--- src/rtl/ip_rx.sv ---
// ip_rx: IPv4 receive parser; validates the 20-byte header of each frame and
// streams the payload of accepted packets with one cycle of latency.
module ip_rx #(
  parameter logic [31:0] P_LOCAL_IP = {8'd192, 8'd168, 8'd1, 8'd1}
) (
  input  logic        i_clk,
  input  logic        i_rst,
  input  logic [31:0] i_local_ip,
  input  logic        i_local_ip_valid,
  input  logic [7:0]  i_mac_data,
  input  logic [15:0] i_mac_type,
  input  logic        i_mac_last,
  input  logic        i_mac_valid,
  output logic [7:0]  o_recv_data,
  output logic [7:0]  o_recv_type,
  output logic [15:0] o_recv_len,
  output logic [31:0] o_recv_src_ip,
  output logic        o_recv_last,
  output logic        o_recv_valid,
  output logic        o_drop
);
  typedef enum logic [1:0] {IDLE, HDR, PAYLOAD, DISCARD} state_t;
  state_t      state;
  logic [15:0] cnt, total_len, cnt_n, pay_end, fold2;
  logic [31:0] local_ip, ip_copy, src_ip, sum, sum_n, dst_n;
  logic [23:0] dst_ip;
  logic [16:0] fold1;
  logic [7:0]  hi_byte, proto;
  logic        ver_ok, armed, accept;
  // Header checks use the last header byte straight off the bus so the decision lands at cnt 19.
  always_comb begin
    sum_n   = sum + {16'd0, hi_byte, i_mac_data};
    fold1   = {1'b0, sum_n[15:0]} + {1'b0, sum_n[31:16]};
    fold2   = fold1[15:0] + {15'd0, fold1[16]};
    dst_n   = {dst_ip, i_mac_data};
    cnt_n   = cnt == 16'hFFFF ? cnt : cnt + 16'd1;
    pay_end = total_len - 16'd1;
    accept  = ver_ok && fold2 == 16'hFFFF && (dst_n == ip_copy || dst_n == 32'hFFFFFFFF) &&
              (proto == 8'd1 || proto == 8'd17) && total_len >= 16'd21 && total_len <= 16'd1500;
  end
  always_ff @(posedge i_clk or posedge i_rst) begin
    if (i_rst) begin
      state         <= IDLE;
      cnt           <= '0;
      total_len     <= '0;
      local_ip      <= P_LOCAL_IP;
      ip_copy       <= '0;
      src_ip        <= '0;
      dst_ip        <= '0;
      sum           <= '0;
      hi_byte       <= '0;
      proto         <= '0;
      ver_ok        <= 1'b0;
      armed         <= 1'b0;
      o_recv_data   <= '0;
      o_recv_type   <= '0;
      o_recv_len    <= '0;
      o_recv_src_ip <= '0;
      o_recv_last   <= 1'b0;
      o_recv_valid  <= 1'b0;
      o_drop        <= 1'b0;
    end else begin
      o_recv_valid <= 1'b0;
      o_recv_last  <= 1'b0;
      o_drop       <= 1'b0;
      if (i_local_ip_valid) local_ip <= i_local_ip;
      // A frame already in flight when reset released is discarded until the bus has gone idle once.
      if (!i_mac_valid) armed <= 1'b1;
      if (i_mac_valid) begin
        cnt <= i_mac_last ? 16'd0 : cnt_n;
        case (state)
          IDLE: begin
            ip_copy <= local_ip;
            hi_byte <= i_mac_data;
            sum     <= '0;
            ver_ok  <= i_mac_data == 8'h45;
            state   <= armed && i_mac_type == 16'h0800 ? HDR : DISCARD;
            o_drop  <= i_mac_last && armed && i_mac_type == 16'h0800;
          end
          HDR: begin
            if (!cnt[0]) hi_byte <= i_mac_data;
            else sum <= sum_n;
            if (cnt == 16'd2) total_len[15:8] <= i_mac_data;
            if (cnt == 16'd3) total_len[7:0] <= i_mac_data;
            if (cnt == 16'd9) proto <= i_mac_data;
            if (cnt >= 16'd12 && cnt <= 16'd15) src_ip <= {src_ip[23:0], i_mac_data};
            if (cnt >= 16'd16) dst_ip <= {dst_ip[15:0], i_mac_data};
            if (i_mac_last) o_drop <= 1'b1;
            else if (cnt == 16'd19) begin
              if (accept) begin
                state         <= PAYLOAD;
                o_recv_type   <= proto;
                o_recv_len    <= total_len - 16'd20;
                o_recv_src_ip <= src_ip;
              end else begin
                state  <= DISCARD;
                o_drop <= 1'b1;
              end
            end
          end
          PAYLOAD: begin
            o_recv_data  <= i_mac_data;
            o_recv_valid <= 1'b1;
            o_recv_last  <= i_mac_last || cnt == pay_end;
            o_drop       <= i_mac_last && cnt != pay_end;
            if (cnt == pay_end) state <= DISCARD;
          end
          default: ;
        endcase
        if (i_mac_last) state <= IDLE;
      end
    end
  end
endmodule

--- config.mk ---
export PLATFORM = asap7
export DESIGN_NAME = ip_rx
export DESIGN_NICKNAME = d
export VERILOG_FILES = /design/src/rtl/ip_rx.sv
export SDC_FILE = /design/constraint.sdc
export NUM_CORES = 1
export LEC_CHECK = 0
export BUFFER_PORTS_ARGS = -buffer_cell BUFx2_ASAP7_75t_R
export CAP_MARGIN = 20
export CORE_ASPECT_RATIO = 1.4
export CORE_MARGIN = 1.5
export CORE_UTILIZATION = 45
export CORNER = TC
export DETAILED_ROUTE_END_ITERATION = 8
export GPL_ROUTABILITY_DRIVEN = 0
export GPL_TIMING_DRIVEN = 0
export PLACE_DENSITY_LB_ADDON = 0.05
export SLEW_MARGIN = 20
export SYNTH_ARGS = -nofsm -noshare
export SYNTH_HDL_FRONTEND = slang
export SYNTH_SLANG_ARGS = --single-unit
--- constraint.sdc ---
# times in ps, capacitances in fF
create_clock -name i_clk -period 1670 [get_ports i_clk]
set_input_delay 334 -clock i_clk [delete_from_list [all_inputs] [get_ports i_clk]]
set_output_delay 334 -clock i_clk [all_outputs]
set_load 2 [all_outputs]
# After elaboration in Yosys (flattened, before gate mapping)
# Cells that the tools add are included.
# totals
wordCells	102
ff_bits	271
in_bits	61
# op_classes
magnitude_cmp	5
addsub	6
mux	21
n_bitwise	1
n_eq_ne	21
n_reduce_logical	28
# ops
operator	count
one-hot mux 32 bit (2 select lines)	1
adder 32 x 16 -> 32 bit	1
== test 16 bit (second input constant)	2
== test 16 x 2 -> 1 bit (second input constant)	2
== test 32 bit	1
== test 32 bit (second input constant)	1
greater-or-equal comparator 16 x 5 -> 1 bit (second input constant)	2
2-to-1 mux 16 bit	2
2-to-1 mux 32 bit	1
AND reduction 3 bit	7
adder 16 x 16 -> 17 bit	1
adder 16 x 1 -> 16 bit	1
adder 16 x 1 -> 16 bit (second input constant)	1
== test 16 x 12 -> 1 bit (second input constant)	1
== test 16 bit	1
== test 16 x 4 -> 1 bit (second input constant)	1
== test 16 x 5 -> 1 bit (second input constant)	1
greater-or-equal comparator 16 x 4 -> 1 bit (second input constant)	1
less-or-equal comparator 16 x 11 -> 1 bit (second input constant)	1
less-or-equal comparator 16 x 4 -> 1 bit (second input constant)	1
!= test 16 bit	1
one-hot mux 8 bit (2 select lines)	1
subtractor 16 x 1 -> 16 bit (second input constant)	1
subtractor 16 x 5 -> 16 bit (second input constant)	1
other kinds (21)	48

# Logic depth before layout (Yosys ltp)
# logic_depth
depth_word	14
mapped_depth	26

# Least setup slack after synthesis
# Ideal clock, no wire load.
# synth_timing
path_type	input-to-reg
from	input port i_mac_data[0]
to	register o_recv_src_ip[10]
required_ps	1645.3
arrival_time_ps	1121.6
path_buffers	5
path_stages	26
setup_slack_ps	523.7
setup_ps	24.7
path_cell_list	BUFx2 -> INVx1 -> NOR2x1 -> FAx1 -> MAJx2 -> OA211x2 -> OR4x1 -> BUFx6f -> AO21x1 -> BUFx6f -> AND2x2 -> XNOR2x2 -> OR2x2 -> FAx1 -> AND4x1 -> AND5x1 -> AND4x1 -> INVx1 -> OR5x1 -> OR5x1 -> OR5x1 -> OR5x1 -> BUFx3 -> BUFx6f -> OA21x2 -> AOI21x1
# synth_via
elab_chain_cells	10
# synth_lines
item	line	rtl
from (decl)	10	input logic [7:0] i_mac_data,
adder 32 x 16 -> 32 bit	32	sum_n = sum + {16'd0, hi_byte, i_mac_data};
adder 16 x 16 -> 17 bit	33	fold1 = {1'b0, sum_n[15:0]} + {1'b0, sum_n[31:16]};
adder 16 x 1 -> 16 bit	34	fold2 = fold1[15:0] + {15'd0, fold1[16]};
== test 16 bit	38	accept = ver_ok && fold2 == 16'hFFFF && (dst_n == ip_copy || dst_n == 32'hFFFFFFFF) &&
logical AND 1 bit	38	
logical AND 1 bit (*) (2 in a row)	38	
logical AND 1 bit (*) (2 in a row)	39	(proto == 8'd1 || proto == 8'd17) && total_len >= 16'd21 && total_len <= 16'd1500;
AND reduction 5 bit (no source line) (*)	-	
to (signal assigned)	94	o_recv_src_ip <= src_ip;
to (decl)	17	output logic [31:0] o_recv_src_ip,
# Every way passes the cells marked *; elsewhere a longest branch is shown, timed or not.
# A chain may end at the register's enable or synchronous reset.

# Worst setup path after layout
# layout_timing
from	input port i_mac_data[0]
to	register o_recv_src_ip[8]
# The elaborated chain is that of the path after synthesis.

==> metrics.md <==
| Metric | Value |
|---|---|
| Power Dens Cells | 2150 nW/um^2 |
| Final WS setup | 476 ps |
| Diodes inserted | 0 |
| Register area | 103 um^2 |
| Post-place setup slack | 399 ps |
| Cell Count Post-Placement | 2227 |
| Fillers | 2819 |
| Post-CTS sizing | 0 |
| Max Slew Vio Count | 0 |
| Fraction of registers with async set/reset | 100% |
| Final Setup Violations | 0 |
| Top Metal Used | M5 |
| Post-synthesis register bit count | 271 |
| Hold Vio Cnt, Final | 0 |
| Tightest Pin Transition | 206 ps |
| Area taken by multi-input logic gates | 123 um^2 |
| Period utilization | 71.5% |
| CP max stage cell | FAx1 |
| P_leak | 224 nW |
| Non-Filler Instances | 2253 |
| Min Hold Slack | 51.3 ps |
| # DRC | 0 |
| Critical-path maximum fanout | 10 |
| Unique masters post-synth | 46 |
| HP Start | proto[4]$_DFFE_PP0P_ |
| Hold Path Sink | o_recv_type[4]$_DFFE_PP0P_ |
| Critical path class | in2reg |
| Placed wire-length estimate | 4180 um |
| Capturing element type of the critical path | register |
| Yosys warning total | 1 |
| Syn Inst Count | 1628 |
| Status | finished clean |
| Min Clock Period, post-route | 1194 ps |
| Synthesized area per cell | 0.147 um^2 |
| Vias in the first global route | 15100 |
| Global route overflow | 0 |
| Simple-Gate Fraction of Synth Area | 19.7% |
| # hold bufs at CTS | 0 |
| Xor/xnor cell area share of the yosys netlist | 8.13% |
| First-pass GRT wire length | 8350 um |
| Max cap viols | 0 |
| WP data required | 1732 ps |
| Clock slew at reported path FFs | 19 ps |
| Via Count | 16500 |
| Compound-Gate Fraction of Synth Area | 22.6% |
| Drt wl/cell | 2.40 um |
| Largest family of logic cells by synthesized area | compound AO/OA/AOI/OAI gates |
| Nets | 2108 |
| Sink Count | 271 |
| Core area | 526 um^2 |
| Layout Skew | 8.62 ps |
| Share of cells above drive strength 1 | 35.4% |
| Rows | 100 |
| Rel. slew slack | 35.5% |
| Nature of the critical path startpoint | primary input |
| Deepest clock path buffer count | 3 |
| DRT M2 WL | 2020 um |
| FF-to-FF setup slack | 709 ps |
| Area growth syn-to-layout | 14.8% |
| Register area share after synthesis | 42.8% |
| WHS Path Cells | 1 |
| Worst-case reg-to-reg path depth | 24 |
| Die Ht | 30.3 um |
| DRT Wirelength | 5420 um |
| Routed wl M4 | 316 um |
| Die width | 22.5 um |
| Post-CTS Setup Bufs | 0 |
| Skew-Pair Late Insertion Delay | 87 ps |
| Syn Std Cell Area | 240 um^2 |
| Hold crit path type | reg2reg |
| CTS Buf Count | 16 |
| Die area | 682 um^2 |
| Unrepaired setup endpoints after global routing | false |
| Reg-to-reg critical path endpoint | o_recv_src_ip[3]$_DFFE_PP0P_ |
| Worst r2r src | sum[1]$_DFFE_PP0P_ |
| Fin util | 52.3% |
| Initial DRT Pass Iterations | 4 |
| Synth Flop Type | DFFASRHQNx1 |
| Wire length on M3 | 2960 um |
| Total GRT Usage | 9.35% |
| Root buffer cell | BUFx8 |
| Slowest stage delay, CP | 74 ps |
| Starting DRC count in detailed routing | 367 |
| Cell mode on critical path | OR5x1 |
| CTS H-tree lvls | 1 |
| CTS tree | built |
| Arrival time worst endpoint | 1256 ps |
| I/O Buffers | 123 |
| Post-DRT Antenna Nets | 0 |
| Peak VDD IR | 0.857 mV |
| # IOs | 128 |
| Fmax | 837 MHz |
| Adder-Cell Fraction of Synth Area | 0.772% |
| Vias per cell | 7.31 |
| Pwr Total | 0.000591 W |
| Initial core utilization | 45.6% |
| Pin count of the biggest net entering global routing | 46 |
[where the power goes]
| group | total, W | leakage (nW) | internal [W] | switching, W |
|---|---|---|---|---|
| registers | 0.000209 | 50.8 | 0.000188 | 0.0000211 |
| clock network | 0.000142 | 9.34 | 0.0000746 | 0.0000672 |
| logic | 0.000240 | 164 | 0.000119 | 0.000121 |
[stage by stage]
stage	setup TNS, ps	cell area [um^2]
final	0	275
after detailed placement	0	269
after CTS	0	275
after floorplan	0	252
after global routing	0	275
after global placement	-538	266
[Yosys cell counts, drive strengths merged, types with 22 or more instances]
cell type    n  area (um^2)
OAI22       22         3.21
AND2        96         8.40
OR3         61         5.34
AND3        55         4.83
OR4         43         4.39
XOR2        49         7.86
OR2         35         3.06
BUF        100         8.16
XNOR2       72         11.6
DFFASRHQN  271          103
INV        139         6.09
AO21        61         5.35
AOI21      128         14.9
NAND2      130         11.4
OA21       172         17.6
NOR2        38         3.32
[cell type report]
type                       count  share of cell area, %
sequential                   271                   37.3
tap                          200                   2.12
multi-input combinational   1117                   44.6
tie                          271                   4.31
inverter                     139                   2.23
buffer                       100                   2.97
clock inverter                 2                 0.0689
timing repair buffer         129                   4.21
clock buffer                  24                   2.17
[layer usage]
| metal | up-vias | track usage, % |
|---|---|---|
| M1 | 6120 | - |
| M2 | 9536 | 21.1 |
| M3 | 714 | 21.2 |
| M4 | 108 | 1.27 |
| M5 | 0 | 1.49 |
| M6 | 0 | 0 |
| M7 | - | 0 |
[logic make-up after synthesis]
kind of cell	after synthesis
fa+ha+maj	13
buf+inv	239
simple gates	511
xor+xnor	121
flops	271
other cells	1
compound gates	472
[worst max-delay path, delay by kind of cell]
family | cells | cell delay, ps
buf+inv | 7 | 181
fa+ha+maj | 3 | 141
simple gates | 11 | 445
xor+xnor | 1 | 32
compound gates | 4 | 103
[state kept, by name, indices dropped and copies added, names as in the netlist, 2 cells and up]
signal and cells:
o_recv_data 8, ip_copy 32, hi_byte 8, dst_ip 24, proto 8, state 2
total_len 16, o_recv_type 8, src_ip 32, o_recv_src_ip 32, o_recv_len 16, sum 32
cnt 16, local_ip 32
[worst max path at each step]
stage / startpoint / endpoint / slack [ps]
floorplan: i_rst / local_ip[0]$_DFFE_PP1P_ / 297
global placement: i_rst / local_ip[19]$_DFFE_PP1P_ / -81
detailed placement: i_mac_data[0] / o_recv_src_ip[17]$_DFFE_PP0P_ / 399
CTS: i_mac_data[0] / o_recv_src_ip[3]$_DFFE_PP0P_ / 489
global route: i_mac_data[0] / o_recv_src_ip[15]$_DFFE_PP0P_ / 464
finish: i_mac_data[0] / o_recv_src_ip[8]$_DFFE_PP0P_ / 476
[layout by cell type, fill, tap and decap left out, drive strengths merged, types with 43 or more instances in the layout]
master | synthesis | layout
AND2 | 96 | 96
AND3 | 55 | 55
AO21 | 61 | 61
AOI21 | 128 | 128
BUF | 100 | 253
DFFASRHQN | 271 | 271
INV | 139 | 141
NAND2 | 130 | 130
OA21 | 172 | 172
OR3 | 61 | 61
OR4 | 43 | 43
TIEHI | 1 | 271
XNOR2 | 72 | 72
XOR2 | 49 | 49
Note: power is estimated with default switching activity, not from simulation.
